`config.mk`:
```
export PLATFORM = ihp-sg13g2
export DESIGN_NAME = mac_xw_streamer_flat
export DESIGN_NICKNAME = d
export VERILOG_FILES = /design/src/rtl/mac_pkg.sv /design/src/rtl/mac_xw_streamer_if.sv /design/src/rtl/mac_slice_byte_cnt.sv /design/src/rtl/mac_xw_streamer.sv /design/src/flat_wrapper.sv
export SDC_FILE = /design/constraint.sdc
export NUM_CORES = 1
export LEC_CHECK = 0
export ABC_AREA = 1
export BUFFER_PORTS_ARGS = -buffer_cell sg13g2_buf_2
export CORE_MARGIN = 25
export CORE_UTILIZATION = 53
export DETAILED_ROUTE_END_ITERATION = 16
export GPL_TIMING_DRIVEN = 0
export PLACE_DENSITY = 0.8
export SLEW_MARGIN = 30
export SYNTH_ARGS = -nofsm -noshare
export SYNTH_HDL_FRONTEND = slang
export SYNTH_HIERARCHICAL = 1
export SYNTH_SLANG_ARGS = --single-unit
```
`constraint.sdc`:
```
create_clock -name layer_clk -period 1.1 [get_ports layer_clk]
set_input_delay 0.11 -clock layer_clk [delete_from_list [all_inputs] [get_ports layer_clk]]
set_output_delay 0.11 -clock layer_clk [all_outputs]
set_load 0.01 [all_outputs]
```
`src/rtl/mac_pkg.sv`:
```
// Constants and types shared by the X/W streamer and the MAC receiver.
// Frame geometry must match on both ends of the byte-serial link.
package mac_pkg;

   localparam int BYTES_PER_SLICE = 6;
   localparam int NUM_SLICES      = 62;
   localparam int N               = BYTES_PER_SLICE * NUM_SLICES;

   typedef enum logic [1:0] {
      IDLE  = 2'd0,
      RUN   = 2'd1,
      DRAIN = 2'd2,
      DONE  = 2'd3
   } state_t;

   // Counter width that stays legal for a modulus of 1.
   function automatic int cnt_w(input int modulus);
      return (modulus > 1) ? $clog2(modulus) : 1;
   endfunction

endpackage

```
`src/rtl/mac_xw_streamer_if.sv`:
```
// Byte-serial X/W bus from the streamer (master) to the MAC receiver (slave).
interface mac_xw_streamer_if;

   logic [7:0] x;
   logic [7:0] w;
   logic       data_en;
   logic       slice_last;
   logic       frame_last;

   modport master (
      output x,
      output w,
      output data_en,
      output slice_last,
      output frame_last
   );

   modport slave (
      input x,
      input w,
      input data_en,
      input slice_last,
      input frame_last
   );

endinterface

```
`src/rtl/mac_slice_byte_cnt.sv`:
```
// Byte-within-slice and slice-within-frame counter pair; the last flags
// describe the position the counters currently hold.
module mac_slice_byte_cnt #(
   parameter int  BYTES_PER_SLICE = mac_pkg::BYTES_PER_SLICE,
   parameter int  NUM_SLICES      = mac_pkg::NUM_SLICES,
   localparam int BYTE_W          = mac_pkg::cnt_w(BYTES_PER_SLICE),
   localparam int SLICE_W         = mac_pkg::cnt_w(NUM_SLICES)
) (
   input  logic layer_clk,
   input  logic rst_n,
   input  logic clr,
   input  logic advance,
   output logic slice_last,
   output logic frame_last
);

   import mac_pkg::*;

   logic [BYTE_W-1:0]  byte_q, byte_d;
   logic [SLICE_W-1:0] slice_q, slice_d;

   assign slice_last = (byte_q == BYTE_W'(BYTES_PER_SLICE - 1));
   assign frame_last = slice_last && (slice_q == SLICE_W'(NUM_SLICES - 1));

   always_comb begin
      byte_d  = byte_q;
      slice_d = slice_q;
      if (clr) begin
         byte_d  = '0;
         slice_d = '0;
      end else if (advance) begin
         if (slice_last) begin
            byte_d  = '0;
            slice_d = frame_last ? '0 : slice_q + SLICE_W'(1);
         end else begin
            byte_d  = byte_q + BYTE_W'(1);
         end
      end
   end

   always_ff @(posedge layer_clk or negedge rst_n) begin
      if (!rst_n) begin
         byte_q  <= '0;
         slice_q <= '0;
      end else begin
         byte_q  <= byte_d;
         slice_q <= slice_d;
      end
   end

endmodule

```
`src/rtl/mac_xw_streamer.sv`:
```
// Reads one frame of X/W operand bytes from the dual-lane RAM on start and
// streams them out with slice/frame boundary markers through a 2-stage pipe.
module mac_xw_streamer #(
   parameter int BYTES_PER_SLICE = mac_pkg::BYTES_PER_SLICE,
   parameter int NUM_SLICES      = mac_pkg::NUM_SLICES,
   parameter int ADDR_W          = 9
) (
   input  logic              layer_clk,
   input  logic              rst_n,
   input  logic              start,
   input  logic              hold,
   output logic              rd_en,
   output logic [ADDR_W-1:0] rd_addr,
   input  logic [7:0]        rd_x,
   input  logic [7:0]        rd_w,
   output logic              busy,
   output logic              done,
   mac_xw_streamer_if.master xw
);

   import mac_pkg::*;

   localparam int                FRAME_WORDS = BYTES_PER_SLICE * NUM_SLICES;
   localparam logic [ADDR_W-1:0] LAST_ADDR   = ADDR_W'(FRAME_WORDS - 1);

   state_t            state_q, state_d;
   logic [ADDR_W-1:0] word_cnt_q, word_cnt_d;
   logic              cnt_clr;
   logic              tag_slice_last, tag_frame_last;

   logic              s1_valid_q, s1_valid_d;
   logic              s1_slice_last_q, s1_slice_last_d;
   logic              s1_frame_last_q, s1_frame_last_d;

   logic              s2_valid_q, s2_valid_d;
   logic              s2_slice_last_q, s2_slice_last_d;
   logic              s2_frame_last_q, s2_frame_last_d;
   logic [7:0]        x_q, x_d;
   logic [7:0]        w_q, w_d;

   // Tags describe the word being read this cycle and advance with each read.
   mac_slice_byte_cnt #(
      .BYTES_PER_SLICE (BYTES_PER_SLICE),
      .NUM_SLICES      (NUM_SLICES)
   ) u_tag_cnt (
      .layer_clk  (layer_clk),
      .rst_n      (rst_n),
      .clr        (cnt_clr),
      .advance    (rd_en),
      .slice_last (tag_slice_last),
      .frame_last (tag_frame_last)
   );

   always_comb begin
      state_d    = state_q;
      word_cnt_d = word_cnt_q;
      rd_en      = 1'b0;
      cnt_clr    = 1'b0;
      case (state_q)
         IDLE: begin
            if (start) begin
               state_d    = RUN;
               word_cnt_d = '0;
               cnt_clr    = 1'b1;
            end
         end
         RUN: begin
            rd_en = !hold;
            if (rd_en) begin
               word_cnt_d = word_cnt_q + ADDR_W'(1);
               if (word_cnt_q == LAST_ADDR) begin
                  state_d    = DRAIN;
                  word_cnt_d = '0;
               end
            end
         end
         // Once stage 1 is empty the final byte is on the bus this cycle.
         DRAIN: begin
            if (!s1_valid_q) begin
               state_d = DONE;
            end
         end
         DONE: begin
            state_d = IDLE;
         end
         default: begin
            state_d = IDLE;
         end
      endcase
   end

   always_comb begin
      s1_valid_d      = rd_en;
      s1_slice_last_d = rd_en && tag_slice_last;
      s1_frame_last_d = rd_en && tag_frame_last;

      s2_valid_d      = s1_valid_q;
      s2_slice_last_d = s1_valid_q && s1_slice_last_q;
      s2_frame_last_d = s1_valid_q && s1_frame_last_q;
      x_d             = s1_valid_q ? rd_x : x_q;
      w_d             = s1_valid_q ? rd_w : w_q;
   end

   always_ff @(posedge layer_clk or negedge rst_n) begin
      if (!rst_n) begin
         state_q         <= IDLE;
         word_cnt_q      <= '0;
         s1_valid_q      <= 1'b0;
         s1_slice_last_q <= 1'b0;
         s1_frame_last_q <= 1'b0;
         s2_valid_q      <= 1'b0;
         s2_slice_last_q <= 1'b0;
         s2_frame_last_q <= 1'b0;
         x_q             <= '0;
         w_q             <= '0;
      end else begin
         state_q         <= state_d;
         word_cnt_q      <= word_cnt_d;
         s1_valid_q      <= s1_valid_d;
         s1_slice_last_q <= s1_slice_last_d;
         s1_frame_last_q <= s1_frame_last_d;
         s2_valid_q      <= s2_valid_d;
         s2_slice_last_q <= s2_slice_last_d;
         s2_frame_last_q <= s2_frame_last_d;
         x_q             <= x_d;
         w_q             <= w_d;
      end
   end

   assign rd_addr       = word_cnt_q;
   assign busy          = (state_q != IDLE);
   assign done          = (state_q == DONE);

   assign xw.x          = x_q;
   assign xw.w          = w_q;
   assign xw.data_en    = s2_valid_q;
   assign xw.slice_last = s2_slice_last_q;
   assign xw.frame_last = s2_frame_last_q;

endmodule
```
`src/flat_wrapper.sv`:
```
// flat-port wrapper written by rule: the top's interface ports become plain ports
module mac_xw_streamer_flat import mac_pkg::*;
#(
   parameter int BYTES_PER_SLICE = mac_pkg::BYTES_PER_SLICE,
   parameter int NUM_SLICES      = mac_pkg::NUM_SLICES,
   parameter int ADDR_W          = 9
)
  (layer_clk, rst_n, start, hold, rd_en, rd_addr, rd_x, rd_w, busy, done, xw_x, xw_w, xw_data_en, xw_slice_last, xw_frame_last);
  mac_xw_streamer_if xw_i ();
  input  logic layer_clk;
  input  logic rst_n;
  input  logic start;
  input  logic hold;
  output logic rd_en;
  output logic [ADDR_W-1:0] rd_addr;
  input  logic [7:0] rd_x;
  input  logic [7:0] rd_w;
  output logic busy;
  output logic done;
  output wire logic [$bits(xw_i.x)-1:0] xw_x;
  output wire logic [$bits(xw_i.w)-1:0] xw_w;
  output wire logic [$bits(xw_i.data_en)-1:0] xw_data_en;
  output wire logic [$bits(xw_i.slice_last)-1:0] xw_slice_last;
  output wire logic [$bits(xw_i.frame_last)-1:0] xw_frame_last;
  assign xw_x = xw_i.x;
  assign xw_w = xw_i.w;
  assign xw_data_en = xw_i.data_en;
  assign xw_slice_last = xw_i.slice_last;
  assign xw_frame_last = xw_i.frame_last;
  mac_xw_streamer #(.BYTES_PER_SLICE(BYTES_PER_SLICE), .NUM_SLICES(NUM_SLICES), .ADDR_W(ADDR_W)) u_core (.layer_clk(layer_clk), .rst_n(rst_n), .start(start), .hold(hold), .rd_en(rd_en), .rd_addr(rd_addr), .rd_x(rd_x), .rd_w(rd_w), .busy(busy), .done(done), .xw(xw_i));
endmodule
```
==> metrics.md, run 1 <==
| Metric | Value |
|---|---|
| Clk Latency, worst-skew pair | `roughly 0.23 ns` |
| Filler cell count | `roughly 310` |
| Setup Crit Path Kind | `register to register` |
| Cts bufs inserted | `9` |
| Area leader, netlist | `dfrbpq_1` |
| Root Driver | `buf_4` |
| Post-route cell area | `4220 um2` |
| Relative slew margins | `0.911` |
| Worst path cell trace | `nor2_1 > nand2_2 > nand2_2 > nand2_2 > nor2b_2 > nand2_2 > nand2_2 > nor2b_2` |
| Max Buffers Root-to-Sink | `2` |
| Number of library cell types mapped by synthesis | `23` |
| Count leader, synth | `dfrbpq_1` |
| Crit path DAT | `approximately 1.1 ns` |
| Critical Path Sink Type | `register` |
| # diodes | `0` |
| DRC | `0` |
| Overall Global Routing Usage | `0.0527` |
| H-tree depth | `3` |
| Die Area | `about 17,000 um2` |
| Max Cap Viol | `0` |
| Boundary Pins | `51` |
| Synth warnings | `5` |
| #FFs+latches synth | `42` |
| Final ANT Viol Nets | `0` |
| Min Clock Period, post-route | `slightly above 1 ns` |
| Share of cells above drive strength 1 | `0.319` |
| Max-slew violations | `0` |
| Crit path largest cell delay | `0.22 ns` |
| Sequential cell area fraction in the yosys report | `0.590` |
| Chip width | `approximately 130 um` |
| WP buf/inv | `0` |
| Total chip power | `5.07 mW` |
| PortBufs | `50` |
| Die Ht | `between 100 and 150 um` |
| Simple-gate portion of the synthesized area | `0.214` |
| Drt total wl | `between 6000 and 7000 um` |
| Post-synthesis compound-gate area fraction | `0.0468` |
| Inst Count DP | `250` |
| Largest family of logic cells by synthesized area | `simple AND/OR/NAND/NOR gates` |
| Clk slew on worst S/H paths | `0.04 ns` |
| Leakage power | `between 150 and 200 nW` |
| First-pass GRT wire length | `10,100 um` |
| Vias per std cell | `between 5 and 6` |
| Status | `finished, final reports clean` |
| Cell count after synthesis | `between 150 and 200` |
| Max Freq | `just under 1 GHz` |
| Syn avg cell area | `18.4 um2` |
| CTS tree | `built` |
| Via count | `1,525` |
| WP data required | `~1.2 ns` |
| TritonRoute pass-1 iters | `4` |
| DR WL Metal4 | `roughly 76 um` |
| Metal2 WL | `~3500 um` |
| Non-Filler Instances | `270` |
| Slowest stage cell, crit path | `dfrbpq_1` |
| Final period util | `0.927` |
| Final Hold Vio Count | `0` |
| Mux share of post-synthesis cell area | `0.0832` |
| Dpl hpwl | `between 4000 and 5000 um` |
| Core area | `between 6000 and 7000 um2` |
| CP dominant cell by count | `nand2_2` |
| Post-detailed-route wirelength per cell | `about 23 um` |
| Power per cell area | `1200 nW/um2` |
| HP Class | `input port to register` |
| Synthesized area | `between 3000 and 4000 um2` |
| Clk_skew | `0.00316 ns` |
| Critical path launch point type | `register` |
| Initial antenna violation count | `0` |
| Pins over their fanout limit | `0` |
| Pin count of the biggest net entering global routing | `9` |
| Synth area leaders | `dfrbpq_1 59%, mux2_1 8.3%, nand2_1 5.0%` |
| P&R area growth vs syn | `21.1%` |
| Final design utilization | `0.660` |
| NumNets Final | `roughly 290` |
| XOR/XNOR Fraction of Synth Area | `0.0208` |
| Post-Syn Nets | `210` |
| DR WL Metal3 | `2760 um` |
| Max VDD drop | `0.00726 V` |
| Cell area after placement | `4020 um2` |
| Gr ovfl total | `0` |
| Ys flop type | `dfrbpq_1` |
| Area share of the largest cell type after synthesis | `0.590` |
| GP Congestion | `between 0.5 and 0.6` |
| Crit path max fanout | `5` |
| Initial core utilization | `0.545` |
| Well-Tap Cells | `0` |
| Top Family by Delay on Critical Path | `simple AND/OR/NAND/NOR gates` |
| Clock Sinks | `between 40 and 50` |
| Total negative setup slack | `0 ns` |
| FP Rows | `21` |
| Vias in the first global route | `1,585` |
| Synth cell count leaders | `42 x dfrbpq_1, 24 x nand2_1, 19 x inv_1` |
| Initial drt markers | `101` |
| Final Setup Violations | `0` |
| Slew @ Worst Pin | `around 0.22 ns` |
registers in the layout, indices dropped and copies added, names as in the netlist:
signal / flops
u_core/xw.w: 8
u_core/s1_valid_q: 1
u_core/u_tag_cnt/slice_q: 6
u_core/state_q: 2
u_core/xw.slice_last: 1
u_core/xw.x: 8
u_core/xw.frame_last: 1
u_core/s1_frame_last_q: 1
u_core/u_tag_cnt/byte_q: 3
u_core/rd_addr: 9
u_core/s1_slice_last_q: 1
u_core/xw.data_en: 1
cell type report:
type / instances / area (um2) / share of cell area
plain buffers: 2 / 18.1 / 0.00430
multi-input cells: 123 / 1270 / 0.302
flip-flops and latches: 42 / 2060 / 0.487
clock inverters: 6 / 32.7 / 0.00773
repair buffers: 65 / 568 / 0.134
inverters: 23 / 143 / 0.0339
clock buffers: 9 / 131 / 0.0309
power breakdown:
group | switching, mW | internal [mW]
registers | 0.248 | 2.77
logic | 0.703 | 0.685
clock network | 0.349 | 0.317
total | 1.30 | 3.77
metal layers:
layer / global-route usage / vias to the layer above / part of all wire
Metal2: 0.139 / 681 / 0.55
Metal5: 0 / - / 0
Metal1: - / 820 / -
Metal4: 0 / 2 / 0.012
Metal3: 0.0789 / 22 / 0.44
cell usage in the layout, fill, tap and decap left out:
| cell | synthesis | routed |
|---|---|---|
| buf_2 | 2 | 55 |
| nand3_1 | 11 | 11 |
| xor2_1 | 1 | 1 |
| nand4_1 | 4 | 4 |
| nand2_2 | 9 | 9 |
| buf_1 | 0 | 12 |
| dfrbpq_1 | 42 | 42 |
| nor2b_2 | 2 | 2 |
| a21oi_1 | 12 | 12 |
| nand3b_1 | 1 | 1 |
| nor2b_1 | 3 | 3 |
| mux2_1 | 16 | 16 |
| nor3_1 | 8 | 8 |
| nor2_2 | 2 | 2 |
| nor3_2 | 2 | 2 |
| nand2_1 | 24 | 24 |
| nand2b_1 | 1 | 1 |
| buf_4 | 0 | 9 |
| inv_2 | 2 | 4 |
| inv_1 | 19 | 23 |
| inv_4 | 2 | 2 |
| nand2b_2 | 1 | 1 |
| nor2_1 | 16 | 16 |
| xnor2_1 | 4 | 4 |
| o21ai_1 | 6 | 6 |
per-stage QoR:
stage	setup slack [ns]	hold slack, ns
finish	0.0800	0.0704
global route	-0.0115	0.0469
CTS	0.000175	0.0609
detailed placement	-0.0905	0.199
global placement	0.0590	0.192
floorplan	0.165	0.192
final timing paths:
path | from | end | slack (ns) | cells past startpoint
max | u_core/state_q[1]$_DFFE_PN0P_ | u_core/rd_addr[8]$_DFFE_PN0P_ | 0.08 | 8
min | rd_x[0] | u_core/xw.x[0]$_DFFE_PN0P_ | 0.07 | 2
max reg2reg | u_core/state_q[1]$_DFFE_PN0P_ | u_core/rd_addr[8]$_DFFE_PN0P_ | 0.08 | 8
min reg2reg | u_core/s1_valid_q$_DFF_PN0_ | u_core/xw.data_en$_DFF_PN0_ | 0.21 | 0
max in group asynchronous | rst_n | u_core/xw.w[5]$_DFFE_PN0P_ | 0.53 | 3
min in group asynchronous | rst_n | u_core/u_tag_cnt/slice_q[5]$_DFFE_PN0P_ | 0.18 | 2
logic make-up after synthesis:
family | count (synthesis)
xor gates and xnor gates | 5
buffers and inverters | 25
DFF | 42
AOI/OAI and AO/OA | 18
muxes | 16
and+or+nand+nor | 84
repair_timing:
item,CTS,global route
resized for setup,2,3
pin swaps,0,1
hold buffers,0,0
setup buffers,0,5
endpoints found under the setup margin,8,10
Note: power is estimated with default switching activity, not from simulation.
==> run 2, diff against run 1 <==
--- a/config.mk
+++ b/config.mk
@@ -7,11 +7,14 @@
 export LEC_CHECK = 0
 export ABC_AREA = 1
 export BUFFER_PORTS_ARGS = -buffer_cell sg13g2_buf_2
+export CELL_PAD_IN_SITES_DETAIL_PLACEMENT = 1
+export CELL_PAD_IN_SITES_GLOBAL_PLACEMENT = 2
+export CORE_ASPECT_RATIO = 2
 export CORE_MARGIN = 25
-export CORE_UTILIZATION = 53
+export CORE_UTILIZATION = 38
 export DETAILED_ROUTE_END_ITERATION = 16
 export GPL_TIMING_DRIVEN = 0
-export PLACE_DENSITY = 0.8
+export PLACE_DENSITY = 0.85
 export SLEW_MARGIN = 30
 export SYNTH_ARGS = -nofsm -noshare
 export SYNTH_HDL_FRONTEND = slang
==> constraint.sdc (replaced) <==
create_clock -name layer_clk -period 1.23 [get_ports layer_clk]
set_input_delay 0.123 -clock layer_clk [delete_from_list [all_inputs] [get_ports layer_clk]]
set_output_delay 0.123 -clock layer_clk [all_outputs]
set_load 0.01 [all_outputs]
==> run 2 against run 1 <==
Clock skew rose by 0.0023 ns. Flip-flop and latch count stayed put. Setup slack improved by 0.018 ns. Count of clock-buffer cells in the layout is the same.
==> metrics.md, run 2 (synthesis results as in run 1) <==
| Metric | Value |
|---|---|
| RSZ-0062 raised after global routing | `false` |
| Clock Sinks | `42` |
| Final Setup Violations | `0` |
| PortBufs | `50` |
| Drt total wl | `between 7000 and 8000 um` |
| Commonest non-fill, non-tap cell in the layout | `buf_2` |
| GP Congestion | `0.520` |
| Final period util | `0.920` |
| Max-slew violations | `0` |
| CTS tree | `built` |
| Gr ovfl total | `0` |
| Slew @ Worst Pin | `roughly 0.25 ns` |
| Setup Crit Path Kind | `register to register` |
| Worst path cell trace | `nor2_1 > nand2_2 > inv_1 > inv_4 > buf_2 > nand2_2 > nand3_1 > a21oi_1` |
| Metal2 WL | `approximately 4500 um` |
| WP data required | `about 1.3 ns` |
| Boundary Pins | `51` |
| Dpl hpwl | `~6000 um` |
| Critical path launch point type | `register` |
| Relative slew margins | `0.898` |
| Vias in the first global route | `approximately 1,600` |
| Final Hold Vio Count | `0` |
| # diodes | `0` |
| Die Ht | `186 um` |
| Pin count of the biggest net entering global routing | `9` |
| Crit path largest cell delay | `approximately 0.23 ns` |
| Initial antenna violation count | `0` |
| Power per cell area | `about 1100 nW/um2` |
| Core area | `between 8000 and 9000 um2` |
| Clk slew on worst S/H paths | `approximately 0.050 ns` |
| Critical Path Sink Type | `register` |
| Max VDD drop | `between 0.005 and 0.006 V` |
| Min Clock Period, post-route | `between 1 and 1.5 ns` |
| CP dominant cell by count | `nand2_2` |
| Total negative setup slack | `0 ns` |
| Vias per std cell | `5.63` |
| Final ANT Viol Nets | `0` |
| Well-Tap Cells | `0` |
| Max Buffers Root-to-Sink | `2` |
| Crit path max fanout | `8` |
| Non-Filler Instances | `~270` |
| Most frequent cells in the layout | `54 x buf_2, 42 x dfrbpq_1, 24 x inv_1, 24 x nand2_1` |
| CTS hold repair buffers | `0` |
| Sequential Area | `2060 um2` |
| FP Rows | `35` |
| Overall Global Routing Usage | `0.0496` |
| First-pass GRT wire length | `between 10,000 and 15,000 um` |
| Cts bufs inserted | `9` |
| P&R area growth vs syn | `19.9%` |
| Crit path DAT | `1.24 ns` |
| Max Cap Viol | `0` |
| Max Freq | `slightly below 0.9 GHz` |
| Die Area | `around 22,000 um2` |
| Status | `finished, final reports clean` |
| DRC | `0` |
| Max FFs per register | `9` |
| Filler cell count | `about 620` |
| Chip width | `about 120 um` |
| HP Class | `input port to register` |
| Slowest stage cell, crit path | `dfrbpq_1` |
| H-tree depth | `3` |
| Post-detailed-route wirelength per cell | `about 27 um` |
| DR WL Metal4 | `between 20 and 30 um` |
| Root Driver | `buf_4` |
| Initial drt markers | `around 100` |
| Clk Latency, worst-skew pair | `between 0.2 and 0.25 ns` |
| Pins over their fanout limit | `0` |
| TritonRoute pass-1 iters | `4` |
| Share of cells above drive strength 1 | `0.317` |
| Initial core utilization | `0.392` |
| Inst Count DP | `250` |
| Multi-input logic area | `between 1000 and 1500 um2` |
| NumNets Final | `around 280` |
| Leakage power | `roughly 290 nW` |
| Via count | `between 1,000 and 1,500` |
| Clk_skew | `about 0.0055 ns` |
| DR WL Metal3 | `~2700 um` |
[run 2: area by class of cell]
class / instances / share of cell area
sequential: 42 / 0.492
clock inverter: 6 / 0.00781
inverter: 23 / 0.0338
buffer: 2 / 0.00434
clock buffer: 9 / 0.0312
timing repair buffer: 60 / 0.127
multi-input combinational: 123 / 0.304
[run 2: timing repair]
action | CTS | global route
setup buffers | 0 | 0
resized for setup | 0 | 3
setup endpoints to repair | 0 | 12
[run 2: power breakdown]
group | switching [mW] | total (mW) | internal [mW]
registers | 0.230 | 2.70 | 2.47
logic | 0.641 | 1.24 | 0.595
clock network | 0.324 | 0.607 | 0.284
total | 1.19 | 4.54 | 3.35
[run 2: worst paths after layout]
kind	from	to	slack, ns	cells past startpoint
max	u_core/state_q[1]$_DFFE_PN0P_	u_core/u_tag_cnt/slice_q[5]$_DFFE_PN0P_	0.1	8
min reg2reg	u_core/s1_valid_q$_DFF_PN0_	u_core/xw.data_en$_DFF_PN0_	0.21	0
max in group asynchronous	rst_n	u_core/xw.slice_last$_DFF_PN0_	0.48	4
max reg2reg	u_core/state_q[1]$_DFFE_PN0P_	u_core/u_tag_cnt/slice_q[5]$_DFFE_PN0P_	0.1	8
min in group asynchronous	rst_n	u_core/xw.x[5]$_DFFE_PN0P_	0.25	2
min	rd_w[7]	u_core/xw.w[7]$_DFFE_PN0P_	0.08	2
[run 2: critical path: cells and delay by family, from the launching register on]
family | cells | cell delay, ns
AND/OR/NAND/NOR | 4 | 0.41
buffers and inverters | 3 | 0.28
flip-flops | 1 | 0.23
AO/OA/AOI/OAI | 1 | 0.10
[run 2: per-layer routing]
layer | part of all wire | vias to the layer above | GRT usage
Metal4 | 0.0040 | 0 | 0
Metal1 | - | 804 | -
Metal3 | 0.37 | 8 | 0.0607
Metal5 | 0 | - | 0
Metal2 | 0.62 | 679 | 0.149
[run 2: stage by stage]
stage               hold WS, ns  setup WS [ns]  area (um2)   util  power, mW
floorplan                 0.192          0.295        3490      -       3.42
global placement          0.193          0.152        3940  0.443       3.93
detailed placement        0.198         0.0458        4020  0.452       3.98
CTS                      0.0706         0.0321        4180  0.470       4.60
global route             0.0559         0.0109        4180  0.471       4.81
finish                   0.0811         0.0981        4180  0.471       4.54
